==> src/rtl/intersection_controller.sv <==
`default_nettype none
// ============================================================================
// Module   : intersection_controller
// Purpose  : Phase sequencer for a two-road intersection. Drives north-south
//            and east-west red/yellow/green lamps plus a pedestrian walk lamp.
//            NS green is held until there is demand (east-west car or a
//            latched pedestrian request); pedestrian requests are latched and
//            served from the all-red clearance phase.
// Ports    : Clock       - system clock, rising-edge active
//            Reset       - asynchronous, active-high
//            EwCar       - level, vehicle waiting on the east-west road
//            PedRequest  - pedestrian button, sampled every rising edge
//            NsRed/NsYellow/NsGreen, EwRed/EwYellow/EwGreen - lamp outputs
//            Walk        - pedestrian walk lamp
//            PedPending  - request latched and not yet served
//            Phase       - current state encoding (debug)
// Revision : 1.0 - initial release
// ============================================================================
module intersection_controller #(
    parameter int GREEN_TICKS  = 8,
    parameter int YELLOW_TICKS = 2,
    parameter int ALLRED_TICKS = 1,
    parameter int WALK_TICKS   = 4,
    parameter int CW           = 4
) (
    input  logic       Clock,
    input  logic       Reset,
    input  logic       EwCar,
    input  logic       PedRequest,
    output logic       NsRed,
    output logic       NsYellow,
    output logic       NsGreen,
    output logic       EwRed,
    output logic       EwYellow,
    output logic       EwGreen,
    output logic       Walk,
    output logic       PedPending,
    output logic [2:0] Phase
);

    typedef enum logic [2:0] {
        NS_GREEN  = 3'd0,
        NS_YELLOW = 3'd1,
        ALL_RED   = 3'd2,
        EW_GREEN  = 3'd3,
        EW_YELLOW = 3'd4,
        PED_WALK  = 3'd5
    } state_e;

    // Last count value of each phase: a phase of N cycles exits when cnt==N-1.
    localparam logic [CW-1:0] GREEN_LAST  = CW'(GREEN_TICKS - 1);
    localparam logic [CW-1:0] YELLOW_LAST = CW'(YELLOW_TICKS - 1);
    localparam logic [CW-1:0] ALLRED_LAST = CW'(ALLRED_TICKS - 1);
    localparam logic [CW-1:0] WALK_LAST   = CW'(WALK_TICKS - 1);

    // Held as a raw 3-bit vector so the unused codes 6/7 are representable
    // and recover through the default branch.
    logic [2:0]    state;
    logic [2:0]    state_next;
    logic [CW-1:0] cnt;
    logic [CW-1:0] cnt_next;
    logic          dir_ew;        // 1: next green after all-red is east-west
    logic          dir_ew_next;
    logic          ped_pending;
    logic          ped_pending_next;

    always_ff @(posedge Clock or posedge Reset) begin
        if (Reset) begin
            state       <= NS_GREEN;
            cnt         <= '0;
            dir_ew      <= 1'b1;
            ped_pending <= 1'b0;
        end else begin
            state       <= state_next;
            cnt         <= cnt_next;
            dir_ew      <= dir_ew_next;
            ped_pending <= ped_pending_next;
        end
    end

    always_comb begin
        state_next  = state;
        cnt_next    = cnt + 1'b1;
        dir_ew_next = dir_ew;
        // Requests seen while walking are dropped; all others are latched,
        // including one arriving on the all-red exit edge.
        ped_pending_next = (ped_pending | PedRequest) & (state != PED_WALK);

        case (state)
            NS_GREEN: begin
                if (cnt == GREEN_LAST) begin
                    // Saturate while waiting for demand.
                    cnt_next = cnt;
                    if (EwCar || ped_pending) begin
                        state_next = NS_YELLOW;
                        cnt_next   = '0;
                    end
                end
            end
            NS_YELLOW: begin
                if (cnt == YELLOW_LAST) begin
                    state_next  = ALL_RED;
                    dir_ew_next = 1'b1;
                    cnt_next    = '0;
                end
            end
            ALL_RED: begin
                if (cnt == ALLRED_LAST) begin
                    if (ped_pending)
                        state_next = PED_WALK;
                    else
                        state_next = dir_ew ? EW_GREEN : NS_GREEN;
                    cnt_next = '0;
                end
            end
            EW_GREEN: begin
                if (cnt == GREEN_LAST) begin
                    state_next = EW_YELLOW;
                    cnt_next   = '0;
                end
            end
            EW_YELLOW: begin
                if (cnt == YELLOW_LAST) begin
                    state_next  = ALL_RED;
                    dir_ew_next = 1'b0;
                    cnt_next    = '0;
                end
            end
            PED_WALK: begin
                if (cnt == WALK_LAST) begin
                    state_next = dir_ew ? EW_GREEN : NS_GREEN;
                    cnt_next   = '0;
                end
            end
            default: begin
                state_next = NS_GREEN;
                cnt_next   = '0;
            end
        endcase
    end

    // Moore decode from the state register only.
    always_comb begin
        NsRed    = 1'b0;
        NsYellow = 1'b0;
        NsGreen  = 1'b0;
        EwRed    = 1'b0;
        EwYellow = 1'b0;
        EwGreen  = 1'b0;
        Walk     = 1'b0;
        case (state)
            NS_GREEN:  begin NsGreen  = 1'b1; EwRed = 1'b1; end
            NS_YELLOW: begin NsYellow = 1'b1; EwRed = 1'b1; end
            EW_GREEN:  begin EwGreen  = 1'b1; NsRed = 1'b1; end
            EW_YELLOW: begin EwYellow = 1'b1; NsRed = 1'b1; end
            PED_WALK:  begin NsRed = 1'b1; EwRed = 1'b1; Walk = 1'b1; end
            // ALL_RED and the unreachable codes show red on both roads.
            default:   begin NsRed = 1'b1; EwRed = 1'b1; end
        endcase
    end

    assign PedPending = ped_pending;
    assign Phase      = state;

endmodule
`default_nettype wire

==> config.mk <==
export PLATFORM = ihp-sg13g2
export DESIGN_NAME = intersection_controller
export DESIGN_NICKNAME = d
export VERILOG_FILES = /design/src/rtl/intersection_controller.sv
export SDC_FILE = /design/constraint.sdc
export NUM_CORES = 1
export LEC_CHECK = 0
export BUFFER_PORTS_ARGS = -buffer_cell sg13g2_buf_4
export CAP_MARGIN = 20
export CORE_AREA = 18 18 81 84
export CTS_BUF_LIST = sg13g2_buf_16
export CTS_CLUSTER_SIZE = 8
export DETAILED_ROUTE_END_ITERATION = 6
export DIE_AREA = 0 0 99 102
export PLACE_DENSITY_LB_ADDON = 0.3
export SETUP_SLACK_MARGIN = 0.02
export SLEW_MARGIN = 15
export SYNTH_ARGS = -nofsm -noshare
export SYNTH_HDL_FRONTEND = slang
export SYNTH_SLANG_ARGS = --single-unit
==> constraint.sdc <==
create_clock -name Clock -period 3 [get_ports Clock]
set_clock_uncertainty 0.05 [all_clocks]
set_input_delay 0.6 -clock Clock [delete_from_list [all_inputs] [get_ports Clock]]
set_output_delay 0.6 -clock Clock [all_outputs]
set_load 0.02 [all_outputs]
==> flow_summary.yaml, run 1 <==
outcome:
  run_status: "complete, no violations"
timing:
  worst-slew-pin-transition_ns: 0.265
  fanout_violations: 0
  min_period_ns: 1.70
  unrepaired_setup_endpoints_after_global_routing: "no"
  setup_viol: 0
  finalMaxSlewViolations: 0
  finalSetupTns_ns: 0
  fmax_mhz: 589
  final_critical_path_setup_slack_ns: 1.30
  count_of_final_hold_check_violations: 0
  timing.final.crit_share: 0.566
  slew-limit-headroom: 0.894
die:
  initial_utilization: 0.291
  die_ht_um: 102
  n_tap_cell: 0
  area_of_the_die_sq_um: 10100
  die_w_um: 99
  num_rows: 17
  number_of_top_level_pins: 15
  design.core.area_sq_um: 4010
worst_hold_path:
  timing.hold.worst_endpoint: "dir_ew"
  min_path_type: "reg2reg"
  whs_path_cells: 2
  hold_path.startpoint: "dir_ew"
final_layout:
  syn_to_final_growth_pct: 30.7
  num_antenna_cells: 0
  layout-drive-gt1-share: 0.174
  num-fill-cells: 269
  finalNetCount: 114
drt:
  wl_metal4_um: 67
  drt_iter0_markers: 42
  num_vias: 651
  route.detailed.vias_per_inst: 5.97
  detailroute.wirelength.metal3_um: 1010
  drt_wl_total_um: 2380
  wl_metal2_um: 1300
  avgRoutedWirePerCell_um: 21.8
  postRouteAntennaNets: 0
  drt_first_pass_iters: 4
  remaining_drc_errors: 0
logic_synthesis:
  synth.distinct_cells: 25
  postSynthAreaPerCell_sq_um: 13.3
  yosysWarningCount: 1
  yosysSeqAreaShare: 0.377
  count_of_state_elements_after_synthesis: 9
  synth_ff_type: "dfrbpq_1"
  synth_top_cell_by_area: "dfrbpq_1"
  synthesis.instances: 88
  synth.net_count: 92
  yosys-top-cells-count: "nor2_1, dfrbpq_1, inv_1, nand2_1"
  synthesis.area_sq_um: 1170
  post-synth-top-count-cell: "nor2_1"
  synth_top_area_share: 0.377
  netlist_top_cells_area: "dfrbpq_1, nor2_1, a21oi_1"
worst_setup_path:
  cp_top_family: "buffers and inverters"
  cp_cell_sequence: "buf_1 > buf_1 > nor2_1 > inv_1 > nor2_1 > buf_4"
  rr_worst_depth: 7
  r2r_setup_slack_ns: 1.59
  cp_slowest_cell: "dfrbpq_1"
  cp.arrival_ns: 1.05
  critPathBufInv: 4
  worstReg2RegEnd: "Phase[2]"
  worstSetupStartpointType: "flip-flop"
  cp-end-kind: "primary output"
  worst-path-max-fanout: 6
  source_of_the_worst_register_to_register_timing_path: "Phase[1]"
  timing.critical_path.required_ns: 2.35
  worst_path_largest_cell_delay_ns: 0.19
  worst-setup-path-type: "reg2out"
global_routing:
  grt_start_max_net_pins: 9
  grt.total_usage: 0.0372
  grt_antenna_before_repair: 0
  global_route.overflow_total: 0
  via_count_of_the_first_global_routing_pass: 663
  grt_pass1_wl_um: 4010
cts:
  clk_root_buffer_cell: "buf_16"
  clk_pin_slew_ns: 0.02
  htree_levels: 1
  post_cts.repair.setup_buffers: 0
  cts.path.max_buffers: 2
  cts.sink_count: 9
  ctsResizeCount: 0
  post_cts_hold_buffer_count: 0
  worst_skew_pair.late_latency_ns: 0.12
  tritoncts_clock_tree: "done"
  numCtsBuffers: 3
power:
  power.density_nw_per_um2: 585
  p_leak_nw: 164
  ir_drop_uv: 3580
placement:
  post-place-ws_ns: 1.44
  port_buffers: 14
  dp_hpwl_um: 1950
  routabilityCongestion: 0.474
flow_run:
  max_cap_viol_count: 0
==> stage by stage <==
stage | hold WS [ns] | cells | area [sq um] | power [mW] | utilization
detailed placement | 0.262 | 105 | 1390 | 0.707 | 0.346
finish | 0.262 | 109 | 1530 | 0.894 | 0.381
CTS | 0.268 | 109 | 1530 | 0.897 | 0.381
floorplan | 0.231 | 88 | 1170 | 0.562 | -
global placement | 0.259 | 105 | 1390 | 0.707 | 0.346
global route | 0.279 | 109 | 1530 | 0.956 | 0.381
==> kinds of logic after synthesis <==
kind of cell | Yosys count | share of synthesized area
AOI/OAI and AO/OA | 21 | 0.186
xor gates and xnor gates | 3 | 0.0373
buffers and inverters | 12 | 0.0699
DFF | 9 | 0.377
muxes | 1 | 0.0171
and+or+nand+nor | 42 | 0.312
==> state kept, by name (all words and copies together), names as in the netlist <==
| register | count |
|---|---|
| dir_ew | 1 |
| cnt | 4 |
| PedPending | 1 |
| Phase | 3 |
==> worst register-to-register path, stage delays in order (launching register included) <==
cell,delay (ns)
dfrbpq_1,0.24
buf_1,0.16
buf_1,0.19
xnor2_1,0.12
nand3b_1,0.13
a22oi_1,0.18
and3_1,0.16
a21o_1,0.07
==> report_power, final <==
group          switching [mW]  internal [mW]
logic                   0.216          0.197
registers              0.0457          0.247
clock network          0.0416          0.146
total                   0.303          0.590
==> placed cells by master (no fill, tap or decap) <==
cell type	count
buf_16	3
nand2b_1	2
a221oi_1	1
nor2b_1	3
or2_1	3
or2_2	1
and3_1	1
a21o_1	4
nand2_1	7
o21ai_1	6
xnor2_1	1
nor4_1	2
nand3b_1	1
buf_4	14
nand3_1	1
or4_1	1
xor2_1	2
and2_1	4
a22oi_1	4
mux2_2	1
buf_1	8
nor2_1	12
nor3_1	4
inv_1	8
dfrbpq_1	9
a21oi_1	6
==> metal layers <==
layer / share of wire / track usage
Metal2: 0.55 / 0.0969
Metal3: 0.42 / 0.0561
Metal4: 0.028 / 0
Metal5: 0 / 0
==> worst max-delay path by stage <==
stage | from | endpoint | slack [ns] | depth (start not counted)
after floorplan | Phase[1] | EwRed | 1.43 | 6
after global placement | Phase[2] | NsGreen | 1.46 | 6
after detailed placement | Phase[2] | NsGreen | 1.44 | 6
after CTS | Phase[2] | NsGreen | 1.30 | 6
after global routing | Phase[2] | Walk | 1.20 | 5
final | Phase[2] | NsGreen | 1.30 | 6
==> area by class of cell <==
cell class	instances	area, sq um	share of cell area
clock inverter	1	5.44	0.00356
inverter	7	38.1	0.0249
multi-input combinational	67	646	0.423
timing repair buffer	22	261	0.171
clock buffer	3	136	0.0891
sequential	9	441	0.289
No activity file was read; power rests on OpenSTA's default activity.
==> run 2: changes to the inputs <==
==> constraint.sdc (replaced) <==
create_clock -name Clock -period 1.4 [get_ports Clock]
set_clock_uncertainty 0.05 [all_clocks]
set_input_delay 0.28 -clock Clock [delete_from_list [all_inputs] [get_ports Clock]]
set_output_delay 0.28 -clock Clock [all_outputs]
set_load 0.02 [all_outputs]
==> flow_summary.yaml, run 2 (synthesis results as in run 1) <==
outcome:
  run_status: "complete, no violations"
final_layout:
  num_antenna_cells: 0
  mostFrequentLayoutCells: "buf_4, nor2_1, dfrbpq_1"
  design_area_final_sq_um: 1530
  largest_register_ffs: 4
  num-fill-cells: 260
  stdcell_count: 109
  final_core_utilization: 0.381
  syn_to_final_growth_pct: 30.9
  finalNetCount: 114
  mostFrequentLayoutCell: "buf_4"
  top_register: "cnt"
  layout-drive-gt1-share: 0.183
placement:
  placed_cells: 105
  routabilityCongestion: 0.486
  post-place-ws_ns: 0.220
  placed_area_sq_um: 1390
  dp_hpwl_um: 1900
  port_buffers: 14
flow_run:
  max_cap_viol_count: 0
worst_setup_path:
  rr_worst_depth: 5
  worst-path-max-fanout: 8
  worst-setup-path-type: "reg2out"
  timing.critical_path.required_ns: 1.07
  cp-end-kind: "primary output"
  worstSetupStartpointType: "flip-flop"
  cp.arrival_ns: 0.92
timing:
  finalSetupTns_ns: 0
  fmax_mhz: 799
  min_period_ns: 1.25
  unrepaired_setup_endpoints_after_global_routing: "no"
  count_of_final_hold_check_violations: 0
  setup_viol: 0
  slew-limit-headroom: 0.893
  worst-slew-pin-transition_ns: 0.268
  fanout_violations: 0
  finalMaxSlewViolations: 0
  timing.final.crit_share: 0.894
  final_critical_path_setup_slack_ns: 0.149
drt:
  avgRoutedWirePerCell_um: 22.0
  drt_iter0_markers: 66
  postRouteAntennaNets: 0
  wl_metal2_um: 1330
  remaining_drc_errors: 0
  detailroute.wirelength.metal3_um: 1020
  num_vias: 655
  route.detailed.vias_per_inst: 6.01
  drt_wl_total_um: 2400
  wl_metal4_um: 40
  drt_first_pass_iters: 4
worst_hold_path:
  whs_path_cells: 2
  min_path_type: "reg2reg"
die:
  design.core.area_sq_um: 4010
  area_of_the_die_sq_um: 10100
  die_w_um: 99
  number_of_top_level_pins: 15
  n_tap_cell: 0
  initial_utilization: 0.291
  die_ht_um: 102
  num_rows: 17
cts:
  tritoncts_clock_tree: "done"
  clk_root_buffer_cell: "buf_16"
  post_cts_hold_buffer_count: 0
  worst_skew_pair.late_latency_ns: 0.12
  htree_levels: 1
  ctsResizeCount: 0
  numCtsBuffers: 3
  clk_pin_slew_ns: 0.02
  post_cts.repair.setup_buffers: 0
  cts.sink_count: 9
  cts.path.max_buffers: 2
power:
  internal_cell_power_mw: 1.27
  power_switching_share: 0.340
  power.share.combinational: 0.460
  p_leak_nw: 165
  ir_drop_uv: 6600
  power.density_nw_per_um2: 1260
  total_switching_power_mw: 0.652
  p_seq_frac: 0.328
  p_clk_frac: 0.212
global_routing:
  grt.total_usage: 0.0385
  grt_start_max_net_pins: 9
  via_count_of_the_first_global_routing_pass: 651
  global_route.overflow_total: 0
  grt_pass1_wl_um: 4070
  grt_antenna_before_repair: 0
## run 2: cell count changes in the layout (fill, tap and decap cells not counted)
cell and change:
buf_2 +1, buf_1 -1
## run 2: final cells by class
type	count	area, sq um	share of cell area
timing repair buffer	22	263	0.172
multi-input combinational	67	646	0.422
clock inverter	1	5.44	0.00356
inverter	7	38.1	0.0249
clock buffer	3	136	0.0890
sequential	9	441	0.288
## run 2: power groups by stage
stage,Clock (mW),Sequential (mW),Combinational (mW)
after CTS,0.410,0.631,0.885
final,0.407,0.631,0.882
after floorplan,0,0.622,0.582
after global placement,0,0.632,0.886
after detailed placement,0,0.632,0.878
after global routing,0.420,0.648,0.983
## run 2: final timing paths
check                           startpoint  endpoint  slack (ns)
worst max-delay path              Phase[1]     EwRed        0.15
worst min-delay path                dir_ew    dir_ew        0.26
worst max register to register      cnt[2]  Phase[2]        0.19
worst min register to register      dir_ew    dir_ew        0.26
max in group asynchronous            Reset  Phase[0]        0.67
min in group asynchronous            Reset    cnt[0]        0.40
## run 2: worst max-delay path: stages, from the launching register on
cell      delay (ns)
dfrbpq_1        0.25
buf_2           0.16
nor2b_1         0.14
and2_1          0.12
nor2_1          0.04
buf_4           0.08
## run 2: routing by layer
metal   part of all wire  vias to the layer above  track usage
Metal5                 0                        -            0
Metal3              0.43                       12       0.0543
Metal2              0.56                      297        0.105
Metal1                 -                      346            -
Metal4             0.017                        0            0
## run 2: stage by stage
stage               power (mW)  hold WS, ns
finish                    1.92        0.263
floorplan                 1.20        0.231
detailed placement        1.51        0.258
CTS                       1.93        0.265
global route              2.05        0.273
global placement          1.52        0.258
==> run 3: changes to the inputs <==
==> constraint.sdc (replaced) <==
create_clock -name Clock -period 1.5 [get_ports Clock]
set_clock_uncertainty 0.05 [all_clocks]
set_input_delay 0.3 -clock Clock [delete_from_list [all_inputs] [get_ports Clock]]
set_output_delay 0.3 -clock Clock [all_outputs]
set_load 0.02 [all_outputs]
==> flow_summary.yaml, run 3 (synthesis results as in run 1) <==
final_layout:
  mostFrequentLayoutCell: "buf_4"
  multi_input_area_sq_um: 646
  top_register: "cnt"
  mostFrequentLayoutCells: "buf_4, nor2_1, dfrbpq_1"
  final_core_utilization: 0.379
  syn_to_final_growth_pct: 30.1
  stdcell_count: 108
  num-fill-cells: 256
  largest_register_ffs: 4
  design_area_final_sq_um: 1520
  finalNetCount: 113
  num_antenna_cells: 0
  area.sequential_sq_um: 441
  layout-drive-gt1-share: 0.176
cts:
  clk_root_buffer_cell: "buf_16"
  post_cts_hold_buffer_count: 0
  clk_pin_slew_ns: 0.02
  worst_skew_pair.late_latency_ns: 0.12
  numCtsBuffers: 3
  tritoncts_clock_tree: "done"
  ctsResizeCount: 0
  cts.path.max_buffers: 2
  htree_levels: 1
  post_cts.repair.setup_buffers: 0
  cts.sink_count: 9
global_routing:
  global_route.overflow_total: 0
  via_count_of_the_first_global_routing_pass: 707
  grt.total_usage: 0.0385
  grt.metal3_usage: 0.0572
  grt_pass1_wl_um: 4230
  grt_antenna_before_repair: 0
  grt_start_max_net_pins: 9
  gr_peak_layer: "Metal2"
  groute.layer.metal2.usage: 0.101
  grt_use_metal4: 0
placement:
  port_buffers: 14
  dp_hpwl_um: 1910
  placed_area_sq_um: 1380
  post-place-ws_ns: 0.261
  routabilityCongestion: 0.487
  placed_cells: 104
die:
  die_ht_um: 102
  area_of_the_die_sq_um: 10100
  initial_utilization: 0.291
  num_rows: 17
  number_of_top_level_pins: 15
  design.core.area_sq_um: 4010
  n_tap_cell: 0
  die_w_um: 99
worst_setup_path:
  rr_worst_depth: 5
  cp.arrival_ns: 0.95
  r2r_setup_slack_ns: 0.25
  source_of_the_worst_register_to_register_timing_path: "cnt[2]"
  worst-path-max-fanout: 7
  worst-setup-path-type: "reg2out"
  timing.critical_path.required_ns: 1.15
  cp-end-kind: "primary output"
  worstSetupStartpointType: "flip-flop"
  worstReg2RegEnd: "Phase[2]"
drt:
  wl_metal2_um: 1310
  drt_wl_total_um: 2390
  drt_first_pass_iters: 4
  detailroute.wirelength.metal3_um: 1000
  drt_iter0_markers: 90
  postRouteAntennaNets: 0
  remaining_drc_errors: 0
  wl_metal4_um: 77
  route.detailed.vias_per_inst: 6.11
  num_vias: 660
  avgRoutedWirePerCell_um: 22.1
timing:
  holdWs_ns: 0.267
  unrepaired_setup_endpoints_after_global_routing: "no"
  count_of_final_hold_check_violations: 0
  slew-limit-headroom: 0.885
  final_critical_path_setup_slack_ns: 0.205
  fanout_violations: 0
  timing.final.crit_share: 0.864
  finalMaxSlewViolations: 0
  finalSetupTns_ns: 0
  fmax_mhz: 772
  worst-slew-pin-transition_ns: 0.289
  setup_viol: 0
  min_period_ns: 1.30
power:
  p_leak_nw: 166
  power.density_nw_per_um2: 1170
  power_mw: 1.79
  ir_drop_uv: 14000
worst_hold_path:
  whs_path_cells: 2
  timing.hold.worst_endpoint: "dir_ew"
  hold_path.startpoint: "dir_ew"
  min_path_type: "reg2reg"
flow_run:
  max_cap_viol_count: 0
outcome:
  run_status: "complete, no violations"
[run 3: cell count changes in the layout (fill, tap and decap cells not counted), sizes merged]
cell	delta
buf	-1
[run 3: worst max-delay path by stage]
| stage | startpoint | end | cells past startpoint |
|---|---|---|---|
| after floorplan | Phase[1] | EwRed | 6 |
| after global placement | cnt[2] | Phase[2] | 5 |
| after detailed placement | cnt[2] | Phase[2] | 5 |
| after CTS | Phase[1] | NsGreen | 5 |
| after global routing | Phase[1] | NsGreen | 5 |
| final | Phase[1] | NsGreen | 5 |
[run 3: critical path, cell delays in order, from the launching register on]
cell,delay [ns]
dfrbpq_1,0.20
buf_1,0.14
nor2_1,0.15
inv_1,0.10
nor2_1,0.11
buf_4,0.13
[run 3: cell type report]
cell class | instances | area share
clock buffers | 3 | 0.0895
clock inverters | 1 | 0.00358
inverters | 7 | 0.0251
multi-input cells | 67 | 0.425
flip-flops and latches | 9 | 0.290
repair buffers | 21 | 0.167
[run 3: power breakdown]
part	total [mW]	switching [mW]	internal (mW)
registers	0.592	0.0985	0.493
clock network	0.374	0.0809	0.292
logic	0.820	0.430	0.390
total	1.79	0.609	1.18
[run 3: routing by layer]
metal / share of wire / up-vias
Metal1: - / 343
Metal2: 0.55 / 305
Metal3: 0.42 / 12
Metal4: 0.032 / 0
Metal5: 0 / -
